==> src/rtl/prg_bus_mapper.sv <==
// CPU bus decoder for the PRG side of a UxROM-style cartridge: internal RAM mirror,
// PPU/APU register ports with ack timeout, banked PRG ROM and open-bus handling.
module prg_bus_mapper #(
    parameter  int RAM_AW     = 11,
    parameter  int PRG_BANKS  = 8,
    parameter  int ROM_LAT    = 1,
    parameter  int IO_TIMEOUT = 15,
    localparam int BANK_W     = (PRG_BANKS > 1) ? $clog2(PRG_BANKS) : 1
) (
    input  logic                 clk,
    input  logic                 rst,
    input  logic                 cpu_req,
    input  logic                 cpu_wr,
    input  logic [15:0]          cpu_addr,
    input  logic [7:0]           cpu_wdata,
    output logic [7:0]           cpu_rdata,
    output logic                 cpu_ack,
    output logic [RAM_AW-1:0]    ram_addr,
    output logic [7:0]           ram_wdata,
    output logic                 ram_we,
    input  logic [7:0]           ram_rdata,
    output logic [BANK_W+13:0]   rom_addr,
    input  logic [7:0]           rom_rdata,
    output logic                 io_req,
    output logic                 io_wr,
    output logic                 io_sel,
    output logic [4:0]           io_addr,
    output logic [7:0]           io_wdata,
    input  logic [7:0]           io_rdata,
    input  logic                 io_ack,
    output logic [BANK_W-1:0]    bank,
    output logic                 timeout_err
);

    // state  | meaning
    // IDLE   | waiting for cpu_req; also the cycle cpu_ack is high
    // RAM    | two cycles: address/write strobe, then sync RAM data capture
    // ROM    | counting down the PRG ROM read latency
    // IO     | io_req held until io_ack or the timeout counter expires
    // DONE   | open bus or bank-register write, completes next edge
    localparam logic [2:0] S_IDLE = 3'd0;
    localparam logic [2:0] S_RAM  = 3'd1;
    localparam logic [2:0] S_ROM  = 3'd2;
    localparam logic [2:0] S_IO   = 3'd3;
    localparam logic [2:0] S_DONE = 3'd4;

    localparam logic [BANK_W-1:0] TOP_BANK = BANK_W'(PRG_BANKS - 1);

    logic [2:0]  state;
    logic [14:0] addr_q;
    logic        wr_q;
    logic [7:0]  wdata_q;
    logic [7:0]  cnt;

    assign ram_addr  = addr_q[RAM_AW-1:0];
    assign ram_wdata = wdata_q;
    assign ram_we    = (state == S_RAM) && wr_q && (cnt == 8'd1);

    // $C000-$FFFF is fixed to the last bank; $8000-$BFFF follows the bank register
    assign rom_addr  = {(addr_q[14] ? TOP_BANK : bank), addr_q[13:0]};

    assign io_req    = (state == S_IO);
    assign io_wr     = wr_q;
    assign io_sel    = addr_q[14];
    assign io_addr   = addr_q[14] ? addr_q[4:0] : {2'b00, addr_q[2:0]};
    assign io_wdata  = wdata_q;

    always_ff @(posedge clk) begin
        if (rst) begin
            state       <= S_IDLE;
            bank        <= '0;
            cpu_rdata   <= 8'h00;
            cpu_ack     <= 1'b0;
            timeout_err <= 1'b0;
            cnt         <= 8'd0;
            addr_q      <= '0;
            wr_q        <= 1'b0;
            wdata_q     <= 8'h00;
        end else begin
            cpu_ack     <= 1'b0;
            timeout_err <= 1'b0;
            case (state)
                S_IDLE: begin
                    if (cpu_req) begin
                        addr_q  <= cpu_addr[14:0];
                        wr_q    <= cpu_wr;
                        wdata_q <= cpu_wdata;
                        if (cpu_addr < 16'h2000) begin
                            state <= S_RAM;
                            cnt   <= 8'd1;
                        end else if (cpu_addr < 16'h4020) begin
                            state <= S_IO;
                            cnt   <= 8'(IO_TIMEOUT - 1);
                        end else if (cpu_addr < 16'h8000) begin
                            state <= S_DONE;
                        end else if (cpu_wr) begin
                            bank  <= (PRG_BANKS > 1) ? cpu_wdata[BANK_W-1:0] : '0;
                            state <= S_DONE;
                        end else begin
                            state <= S_ROM;
                            cnt   <= 8'(ROM_LAT);
                        end
                    end
                end
                S_RAM: begin
                    if (cnt != 8'd0) begin
                        cnt <= cnt - 8'd1;
                    end else begin
                        if (!wr_q) cpu_rdata <= ram_rdata;
                        cpu_ack <= 1'b1;
                        state   <= S_IDLE;
                    end
                end
                S_ROM: begin
                    if (cnt != 8'd0) begin
                        cnt <= cnt - 8'd1;
                    end else begin
                        cpu_rdata <= rom_rdata;
                        cpu_ack   <= 1'b1;
                        state     <= S_IDLE;
                    end
                end
                S_IO: begin
                    if (io_ack) begin
                        if (!wr_q) cpu_rdata <= io_rdata;
                        cpu_ack <= 1'b1;
                        state   <= S_IDLE;
                    end else if (cnt == 8'd0) begin
                        timeout_err <= 1'b1;
                        cpu_ack     <= 1'b1;
                        state       <= S_IDLE;
                    end else begin
                        cnt <= cnt - 8'd1;
                    end
                end
                S_DONE: begin
                    cpu_ack <= 1'b1;
                    state   <= S_IDLE;
                end
                default: state <= S_IDLE;
            endcase
        end
    end

endmodule

==> config.mk <==
export PLATFORM = asap7
export DESIGN_NAME = prg_bus_mapper
export DESIGN_NICKNAME = d
export VERILOG_FILES = /design/src/rtl/prg_bus_mapper.sv
export SDC_FILE = /design/constraint.sdc
export NUM_CORES = 1
export LEC_CHECK = 0
export ABC_AREA = 0
export BUFFER_PORTS_ARGS = -buffer_cell BUFx2_ASAP7_75t_R
export CAP_MARGIN = 0
export CELL_PAD_IN_SITES_DETAIL_PLACEMENT = 0
export CELL_PAD_IN_SITES_GLOBAL_PLACEMENT = 2
export CORE_MARGIN = 1
export CORE_UTILIZATION = 32
export CORNER = BC
export CTS_CLUSTER_DIAMETER = 15
export DETAILED_ROUTE_END_ITERATION = 10
export PLACE_DENSITY = 0.91
export SLEW_MARGIN = 30
export SYNTH_ARGS = -nofsm -noshare
export SYNTH_HDL_FRONTEND = slang
export SYNTH_SLANG_ARGS = --single-unit
export TNS_END_PERCENT = 50
==> constraint.sdc <==
# times in ps, capacitances in fF
create_clock -name clk -period 460 [get_ports clk]
set_input_delay 92 -clock clk [delete_from_list [all_inputs] [get_ports clk]]
set_output_delay 92 -clock clk [all_outputs]
set_load 5 [all_outputs]
## Word-level counts from Yosys, hierarchy flattened

Cells that the tools add are included.

| word-level totals | value |
|---|---|
| bits in registers | 48 |
| bits of input ports | 53 |
| output and inout bits | 66 |
| word-level logic and storage cells | 79 |

| operators by class | value |
|---|---|
| $add $sub $neg | 1 |
| order comparisons | 3 |
| eq/ne operators | 18 |
| multiplexer cells | 30 |
| bitwise logic cells | 4 |
| reductions and logical operators | 14 |

Operators with widths:

| operator | number |
|---|---|
| $mux W8 | 13 |
| $pmux W8 S3 | 2 |
| $mux W3 | 9 |
| $lt A16 B14 Y1 const B | 1 |
| $lt A16 B15 Y1 const B | 1 |
| $lt A16 B16 Y1 const B | 1 |
| $ne A2 B2 Y1 const B | 8 |
| $reduce_and A6 Y1 | 2 |
| $pmux W3 S3 | 1 |
| $eq A8 B1 Y1 const B | 1 |
| $logic_not A8 Y1 | 1 |
| $ne A4 B4 Y1 const B | 2 |
| $reduce_bool A8 Y1 | 1 |
| $sub A8 B1 Y8 const B | 1 |
| $reduce_and A7 Y1 | 1 |
| $eq A3 B2 Y1 const B | 2 |
| $reduce_bool A3 Y1 | 2 |
| $mux W5 | 1 |
| $ne A2 B1 Y1 const B | 2 |
| $not A1 Y1 | 4 |
| $eq A3 B1 Y1 const B | 1 |
| $eq A3 B3 Y1 const B | 1 |
| $logic_not A3 Y1 | 1 |
| $mux W1 | 3 |
| other kinds (7) | 8 |

## Longest topological paths before layout

Gate-level depths: netlist of run 1.

| logic depth | value |
|---|---|
| depth in word-level cells | 6 |
| mapped depth | 7 |
| mapped depth without buffers | 5 |

## Worst setup path after synthesis of run 1

OpenSTA, ideal clock, no wires.

| timing | value |
|---|---|
| path kind | input -> register |
| start | in cpu_addr[11] |
| end | reg cnt[6] |
| library setup time | 15.3 ps |
| arrival | 225.2 ps |
| data required time | 444.7 ps |
| setup slack | 219.5 ps |
| stages on the path | 6 |
| path buffers | 1 |
| cell sequence | OR4x1 -> OR3x1 -> AO32x1 -> BUFx3 -> NOR2x1 -> AO221x2 |

| between the ends | value |
|---|---|
| word-level cells in the longest chain between the ends | 5 |
| elaborated cells between the ends (all ways) | 10 |
| classes of those cells | 3 x order compare; 2 x eq/ne; 4 x mux; 1 x reduce/logical |

RTL lines:

| element | line | RTL |
|---|---|---|
| start: declaration | 14 | `input logic [15:0] cpu_addr,` |
| $lt A16 B15 Y1 | 91 | `end else if (cpu_addr < 16'h4020) begin` |
| $mux W8 | 91 |  |
| $mux W8 | 88 | `if (cpu_addr < 16'h2000) begin` |
| $mux W8 | 84 | `if (cpu_req) begin` |
| $pmux W8 S3 | 82 | `case (state)` |
| end signal: assignment | 93 | `cnt <= 8'(IO_TIMEOUT - 1);` |
| end signal: assignment | 101 | `cnt <= 8'(ROM_LAT);` |
| end signal: assignment | 107 | `cnt <= cnt - 8'd1;` |
| end: declaration | 53 | `logic [7:0] cnt;` |

Several ways; a longest one is shown, not always the timed one. The select of a mux whose other input is x is not followed.
A chain may end at the register's enable or synchronous reset.

## Final worst setup path of run 1

| timing | value |
|---|---|
| start | reg state[0] |
| end | out ram_we |

| between the ends | value |
|---|---|
| word-level cells in the longest chain between the ends | 3 |

RTL lines:

| element | line | RTL |
|---|---|---|
| start: declaration | 49 | `logic [2:0] state;` |
| start signal: assignment | 70 | `state <= S_IDLE;` |
| start signal: assignment | 89 | `state <= S_RAM;` |
| start signal: assignment | 92 | `state <= S_IO;` |
| $eq A3 B1 Y1 | 57 | `assign ram_we = (state == S_RAM) && wr_q && (cnt == 8'd1);` |
| $logic_and A1 B1 Y1 (2 in series) | 57 |  |
| end: declaration | 20 | `output logic ram_we,` |

No other way between the ends.

==> results.cfg, run 1 <==
[clock_tree]
path_clk_slew_ps = 23
cts_buffer_depth = 2
cts_hold_buffers = 0
cts_sinks = 48
cts_buffers = 5
insertion_delay_ps = 45
postCtsSetupRepairBufs = 0
cts.repair.resized = 0
clock-root-buffer = BUFx4
cts_tree = done
cts_max_level = 2

[layout]
multi_input_area_um2 = 19.9
area_delta_synth_final_pct = 21.0
nets = 478
drive_gt1_frac = 0.484
regArea_um2 = 14.0
antenna_cells = 0
fill_cells = 662
fin_area_um2 = 48.2

[timing]
rsz0062_at_grt = no
period_needed_ps = 314
fmax_mhz = 3180
worst_slew_pin_slew_ps = 125
hold_viol_final = 0
holdWs_ps = 37.7
slew-limit-headroom = 0.610
final.period_utilization = 0.683
fin_setup_tns_ps = 0
fin_worst_skew_ps = 3.34
setup_violations = 0
fin_ws_ps = 146
maxSlewViolCount = 0

[setup_path]
crit_buf_inv = 2
cp_max_fo = 15
r2r_slack_ps = 173
critical_path_class = flop to output port
startpoint_type = flop
end_kind = output port
slowest_delay_ps = 69
cp_slowest_cell = DFFHQNx1
cp.arrival_ps = 222
required_ps = 368
cp_top_family = flip-flops
worstPathCellList = INVx1 > AND5x1 > BUFx2

[route]
vias = 3289
via_per_inst = 6.47
drc = 0
routedWlPerCell_um = 1.83
wl_um = 930
drtIter0Drc = 97
ant_nets = 0
first_pass_iters = 4

[synthesis]
yosys.area.top_type = DFFHQNx1
ys_seq_area_frac = 0.352
synthTopCellsByArea = DFFHQNx1 (35%), OA211x2 (14%), AO21x1 (11%), BUFx2 (8.1%), INVx1 (5.8%)
netlist_instances = 345
syn_avg_cell_area_um2 = 0.115
ys.warnings.count = 1
ys.flop_type = DFFHQNx1
synthTopCellsByCount = INVx1 (53), AO21x1 (49), OA211x2 (49)
synth-seq-cells = 48
synth.distinct_cells = 28
syn-num-nets = 398
netlist_area_um2 = 39.8
async_flop_share = 0
synth.most_common_cell = INVx1
synth_top_cell_area_share = 0.352

[min_path]
min_path_type = flop to flop

[pwr]
leakage_nw = 28.8
total_power_mw = 0.915
ir_worst_vdd_mv = 4.78
powerDensity_nw_per_um2 = 19000

[floorplan]
die_h_um = 13.2
start_util = 0.323
core_um2 = 123
dieArea_um2 = 173
rows = 41
die_w_um = 13.2
io_pins = 119

[grt]
grt_pass1_wl_um = 1450
grt_pass1_vias = 3145
grt_use_total = 0.0631
overflow = 0
grt_max_degree = 37

[placement]
dpl_worst_slack_ps = 175
port_buffers = 118
routabilityCongestion = 0.548
dpl-instance-area_um2 = 47.4
hpwl_um = 715

[status]
status = finished, final reports clean

[job]
cap_violations = 0
## kinds of logic after synthesis
group / after synthesis / share of synthesized area
AO/OA/AOI/OAI: 117 / 0.315
XOR/XNOR: 2 / 0.00806
buffers and inverters: 100 / 0.148
flip-flops: 48 / 0.352
AND/OR/NAND/NOR: 78 / 0.178
## worst register-to-register path, delay by kind of cell, from the launching register on
kind | cells | stage delay [ps]
AOI/OAI and AO/OA | 1 | 20
DFF | 1 | 88
and+or+nand+nor | 4 | 172
## through the flow
step                      std cells  utilization
after floorplan                 345            -
after global placement          500        0.385
after detailed placement        500        0.385
after CTS                       508        0.391
after global routing            508        0.391
final                           508        0.391
## layer usage
layer / GRT usage / wire length (um) / up-vias / part of all wire
M3: 0.117 / 410 / 224 / 0.44
M2: 0.132 / 355 / 1656 / 0.38
M6: 0 / 0 / 0 / 0
M7: 0 / 0 / - / 0
M1: - / - / 1322 / -
M5: 0.0318 / 67 / 0 / 0.072
M4: 0.0320 / 96 / 87 / 0.10
## final cells by class
class,count,area share
Tap cell,82,0.0496
Clock buffer,5,0.0106
Sequential cell,48,0.290
Inverter,53,0.0481
Clock inverter,3,0.00575
Timing Repair Buffer,120,0.182
Multi-Input combinational cell,197,0.413
## cells in the final DEF, fill, tap and decap left out
cell and n:
AND2x2 12, AND3x1 9, AND4x1 2, AND4x2 2
AND5x1 2, AO21x1 49, AO221x2 1, AO32x1 3
AO33x2 2, AOI211x1 3, AOI21x1 2, BUFx2 118
BUFx3 2, BUFx4 5, DFFHQNx1 48, INVx1 53
INVx3 1, INVx5 2, NAND2x1 13, NOR2x1 20
OA211x2 49, OA21x2 5, OA31x2 1, OAI21x1 2
OR2x2 3, OR3x1 9, OR3x2 1, OR4x1 4
OR5x1 1, XNOR2x2 2
## final timing paths
check	cells past startpoint	end	from
worst max-delay path	3	ram_we	state[0]$_SDFFE_PP0P_
worst min register to register	1	cnt[7]$_SDFFE_PP0P_	cnt[7]$_SDFFE_PP0P_
worst min-delay path	1	cnt[7]$_SDFFE_PP0P_	cnt[7]$_SDFFE_PP0P_
worst max register to register	5	bank[2]$_SDFFE_PP0P_	state[2]$_SDFFE_PP0P_
## power breakdown
| group | leakage [nW] | switching, mW | internal (mW) |
|---|---|---|---|
| sequential | 7.80 | 0.0426 | 0.242 |
| clock | 0.593 | 0.0580 | 0.0312 |
| combinational | 20.5 | 0.307 | 0.234 |
## state kept, by name (all words and copies together) (netlist names)
name,count
addr_q,15
bank,3
cnt,8
cpu_ack,1
cpu_rdata,8
io_wdata,8
io_wr,1
state,3
timeout_err,1
(Power assumes the default switching activity.)
==> inputs of run 2 (changes only) <==
--- a/config.mk
+++ b/config.mk
@@ -5,17 +5,17 @@
 export SDC_FILE = /design/constraint.sdc
 export NUM_CORES = 1
 export LEC_CHECK = 0
-export ABC_AREA = 0
+export ABC_AREA = 1
 export BUFFER_PORTS_ARGS = -buffer_cell BUFx2_ASAP7_75t_R
 export CAP_MARGIN = 0
 export CELL_PAD_IN_SITES_DETAIL_PLACEMENT = 0
 export CELL_PAD_IN_SITES_GLOBAL_PLACEMENT = 2
 export CORE_MARGIN = 1
-export CORE_UTILIZATION = 32
+export CORE_UTILIZATION = 31
 export CORNER = BC
 export CTS_CLUSTER_DIAMETER = 15
 export DETAILED_ROUTE_END_ITERATION = 10
-export PLACE_DENSITY = 0.91
+export PLACE_DENSITY = 0.86
 export SLEW_MARGIN = 30
 export SYNTH_ARGS = -nofsm -noshare
 export SYNTH_HDL_FRONTEND = slang
==> constraint.sdc (replaced) <==
# times in ps, capacitances in fF
create_clock -name clk -period 320 [get_ports clk]
set_input_delay 64 -clock clk [delete_from_list [all_inputs] [get_ports clk]]
set_output_delay 64 -clock clk [all_outputs]
set_load 5 [all_outputs]
==> results.cfg, run 2 <==
[timing]
rsz0062_at_grt = no
fin_ws_ps = 46.3
worst_slew_pin_slew_ps = 108
maxSlewViolCount = 0
fin_setup_tns_ps = 0
final.period_utilization = 0.855
fin_worst_skew_ps = 2.82
slew-limit-headroom = 0.663
period_needed_ps = 274
hold_viol_final = 0
fmax_mhz = 3650
setup_violations = 0

[grt]
grt_use_total = 0.0593
grt_pass1_vias = 3180
overflow = 0
grt_pass1_wl_um = 1460
grt_max_degree = 27

[route]
routedWlPerCell_um = 1.74
drc = 0
wl_um = 928
via_per_inst = 5.85
first_pass_iters = 3
vias = 3119
ant_nets = 0
drtIter0Drc = 61

[synthesis]
synthTopCellsByCount = OA21x2 (64), INVx1 (57), DFFHQNx1 (48)
netlist_instances = 355
synthTopCellsByArea = DFFHQNx1 (32%), OA21x2 (15%), NOR2x1 (6.1%), INVx1 (5.8%), OAI21x1 (5.7%)
netlist_area_um2 = 43.1
syn_avg_cell_area_um2 = 0.121
synth.distinct_cells = 29
ys.flop_type = DFFHQNx1
synth_top_cell_area_share = 0.325
synth.most_common_cell = OA21x2
ys.warnings.count = 1
yosys.area.top_type = DFFHQNx1
ys_seq_area_frac = 0.325
async_flop_share = 0
synth-seq-cells = 48
syn-num-nets = 408

[setup_path]
cp_max_fo = 12
worstPathCellList = INVx3 > NOR2x2 > NAND2x2 > INVx1 > BUFx2
cp_slowest_cell = DFFHQNx1
critical_path_class = flop to output port
critPathLaunch = state[2]$_SDFFE_PP0P_
slowest_delay_ps = 54
required_ps = 256
cp.arrival_ps = 210
startpoint_type = flop
end_kind = output port
regToRegStartpoint = state[2]$_SDFFE_PP0P_

[clock_tree]
postCtsSetupRepairBufs = 0
cts_max_level = 2
cts.repair.resized = 0
insertion_delay_ps = 44
clock-root-buffer = BUFx4
cts_buffer_depth = 2
cts_sinks = 48
cts_tree = done
path_clk_slew_ps = 22
cts_hold_buffers = 0
cts_buffers = 5

[floorplan]
die_h_um = 13.8
die_w_um = 13.8
start_util = 0.317
rows = 43
io_pins = 119
core_um2 = 136
dieArea_um2 = 190

[min_path]
min_path_type = input port to flop
hold_start = cpu_wdata[7]

[placement]
routabilityCongestion = 0.534
dpl_worst_slack_ps = 77.6
dpl.cell_count = 525
port_buffers = 118
hpwl_um = 742

[pwr]
leakage_nw = 30.3
powerDensity_nw_per_um2 = 33500
total_power_mw = 1.74
ir_worst_vdd_mv = 6.11

[layout]
final_cell_mix = BUFx2 (118), OA21x2 (64), INVx1 (57)
layout_commonest_cell = BUFx2
largest_register = addr_q
nets = 499
area_delta_synth_final_pct = 20.7
largest_register_ffs = 15
antenna_cells = 0
postLayoutCoreUtil = 0.382
instances_no_fill = 533
drive_gt1_frac = 0.510

[job]
cap_violations = 0

[status]
status = finished, final reports clean
-- run 2: cell count changes in the layout (fill, tap and decap cells not counted), moves of 10 or more --
cell / previous run / this run
OAI21x1: 2 / 21
NAND2x2: 0 / 10
OA211x2: 49 / 0
AOI21x1: 2 / 18
AO21x1: 49 / 9
NOR2x1: 20 / 30
AND2x2: 12 / 1
OA21x2: 5 / 64
-- run 2: worst max-delay path: cells and delay by family (launching register included) --
kind	cells	cell delay [ps]
simple gates	2	33
flops	1	54
buf+inv	3	76
-- run 2: logic make-up after synthesis --
logic type                Yosys count  share of synthesized area
buffers and inverters              99                      0.144
DFF                                48                      0.325
and+or+nand+nor                    83                      0.214
AOI/OAI and AO/OA                 123                      0.310
xor gates and xnor gates            2                    0.00744
-- run 2: cell type report --
type,instances,area [um^2]
clock buffer,6,0.627
clock inverter,2,0.175
fill,732,84.0
inverter,63,2.97
multi-input combinational,208,22.9
sequential,48,14.0
tap,86,2.51
timing repair buffer,120,8.84
-- run 2: metrics by stage --
stage / instance area (um^2) / hold slack [ps]
floorplan: 43.1 / 37.9
global placement: 51.2 / 40.3
detailed placement: 51.2 / 40.6
CTS: 52.0 / 31.1
global route: 52.0 / 29.5
finish: 52.0 / 32.2
-- run 2: report_power, final --
part	internal (mW)	switching (mW)
sequential	0.372	0.0583
combinational	0.429	0.751
clock	0.0496	0.0802
total	0.851	0.889
-- run 2: path summary, 6_finish.rpt --
check / end / slack, ps / depth (start not counted)
setup reg to reg: io_wr$_SDFFE_PP0P_ / 82 / 6
hold reg to reg: bank[0]$_SDFFE_PP0P_ / 40 / 1
setup / recovery: io_req / 46 / 5
hold / removal: io_wdata[7]$_SDFFE_PP0P_ / 32 / 2
-- run 2: layer usage --
metal / vias to the layer above / global-route usage / wire length, um
M5: 0 / 0.0296 / 65
M3: 165 / 0.108 / 406
M1: 1296 / - / -
M7: - / 0 / 0
M4: 66 / 0.0215 / 69
M6: 0 / 0 / 0
M2: 1592 / 0.133 / 387
==> inputs of run 3 (changes only) <==
--- a/config.mk
+++ b/config.mk
@@ -6,7 +6,7 @@
 export NUM_CORES = 1
 export LEC_CHECK = 0
 export ABC_AREA = 1
-export BUFFER_PORTS_ARGS = -buffer_cell BUFx2_ASAP7_75t_R
+export BUFFER_PORTS_ARGS = -buffer_cell BUFx3_ASAP7_75t_R
 export CAP_MARGIN = 0
 export CELL_PAD_IN_SITES_DETAIL_PLACEMENT = 0
 export CELL_PAD_IN_SITES_GLOBAL_PLACEMENT = 2
==> results.cfg, run 3 (synthesized netlist as in run 2, its figures left out) <==
[status]
status = finished, final reports clean

[clock_tree]
cts_buffer_depth = 2
clock-root-buffer = BUFx4
cts_max_level = 2
cts.repair.resized = 0
insertion_delay_ps = 45
postCtsSetupRepairBufs = 0
cts_sinks = 48
cts_buffers = 5
path_clk_slew_ps = 24
cts_hold_buffers = 0
cts_tree = done

[layout]
largest_register = addr_q
final_cell_mix = BUFx3 (121), OA21x2 (64), INVx1 (57)
antenna_cells = 0
largest_register_ffs = 15
nets = 500
fill_cells = 702
multi_input_area_um2 = 22.9
fin_area_um2 = 53.7
drive_gt1_frac = 0.510
layout_commonest_cell = BUFx3
regArea_um2 = 14.0
area_delta_synth_final_pct = 24.6

[route]
dr_wl_m3_um = 418
m2Wirelength_um = 387
wl_um = 939
m4_length_um = 72
drc = 0
first_pass_iters = 2
vias = 3192
routedWlPerCell_um = 1.76
ant_nets = 0
drtIter0Drc = 54
via_per_inst = 5.99

[setup_path]
startpoint_type = flop
slowest_delay_ps = 54
critical_path_class = flop to output port
cp_max_fo = 12
cp.arrival_ps = 205
worstPathCellList = INVx3 > NOR2x2 > NAND2x2 > INVx1 > BUFx3
cp_top_family = buffers and inverters
crit_buf_inv = 3
required_ps = 256
end_kind = output port
cp_slowest_cell = DFFHQNx1

[min_path]
min_path_type = input port to flop

[timing]
slew-limit-headroom = 0.806
fmax_mhz = 3720
holdWs_ps = 30.4
maxSlewViolCount = 0
fin_worst_skew_ps = 3.42
rsz0062_at_grt = no
period_needed_ps = 269
fin_setup_tns_ps = 0
setup_violations = 0
hold_viol_final = 0
final.period_utilization = 0.840
worst_slew_pin_slew_ps = 61.9

[floorplan]
die_w_um = 13.8
dieArea_um2 = 190
io_pins = 119
core_um2 = 136
die_h_um = 13.8
start_util = 0.317
rows = 43

[pwr]
leakage_nw = 33.1
powerDensity_nw_per_um2 = 33200
ir_worst_vdd_mv = 5.94

[grt]
overflow = 0
grt_pass1_wl_um = 1500
grt_max_degree = 27
grt_pass1_vias = 3135
grt_use_total = 0.0602

[job]
cap_violations = 0

[placement]
dpl-instance-area_um2 = 53.0
port_buffers = 118
routabilityCongestion = 0.526
hpwl_um = 758
[run 3: cell count changes in the layout (fill, tap and decap cells not counted)]
cell | before | now
INVx3 | 5 | 4
BUFx2 | 118 | 0
BUFx6f | 1 | 0
BUFx3 | 1 | 121
[run 3: stage by stage]
step                      cells   util  setup WS (ps)  total power [mW]
after detailed placement    526  0.389           88.9              1.68
after CTS                   533  0.395           50.2              1.80
final                       533  0.395           51.1              1.78
after floorplan             355      -            123              1.52
after global routing        533  0.395           40.6              1.85
after global placement      526  0.389           90.2              1.67
[run 3: layout make-up]
class / instances / share of cell area
Inverter: 63 / 0.0554
Multi-Input combinational cell: 208 / 0.427
Clock buffer: 6 / 0.0117
Clock inverter: 1 / 0.00190
Tap cell: 86 / 0.0467
Sequential cell: 48 / 0.261
Timing Repair Buffer: 121 / 0.197
[run 3: where the power goes]
| part | internal, mW | leakage (nW) | switching (mW) |
|---|---|---|---|
| Clock | 0.0480 | 0.549 | 0.0755 |
| Sequential | 0.372 | 7.78 | 0.0566 |
| Combinational | 0.472 | 24.7 | 0.757 |
| Total | 0.892 | 33.1 | 0.889 |
[run 3: routing by layer]
| layer | global-route usage | share of wire | vias to the layer above |
|---|---|---|---|
| M5 | 0.0275 | 0.064 | 0 |
| M2 | 0.138 | 0.41 | 1653 |
| M7 | 0 | 0 | - |
| M6 | 0 | 0 | 0 |
| M3 | 0.110 | 0.45 | 176 |
| M4 | 0.0211 | 0.077 | 68 |
| M1 | - | - | 1295 |
[run 3: worst paths after layout]
check | startpoint | endpoint | slack [ps] | cells past startpoint
max reg2reg | state[2]$_SDFFE_PP0P_ | io_wr$_SDFFE_PP0P_ | 89 | 6
max | state[2]$_SDFFE_PP0P_ | io_req | 51 | 5
min | cpu_wdata[7] | io_wdata[7]$_SDFFE_PP0P_ | 30 | 2
min reg2reg | bank[0]$_SDFFE_PP0P_ | bank[0]$_SDFFE_PP0P_ | 40 | 1
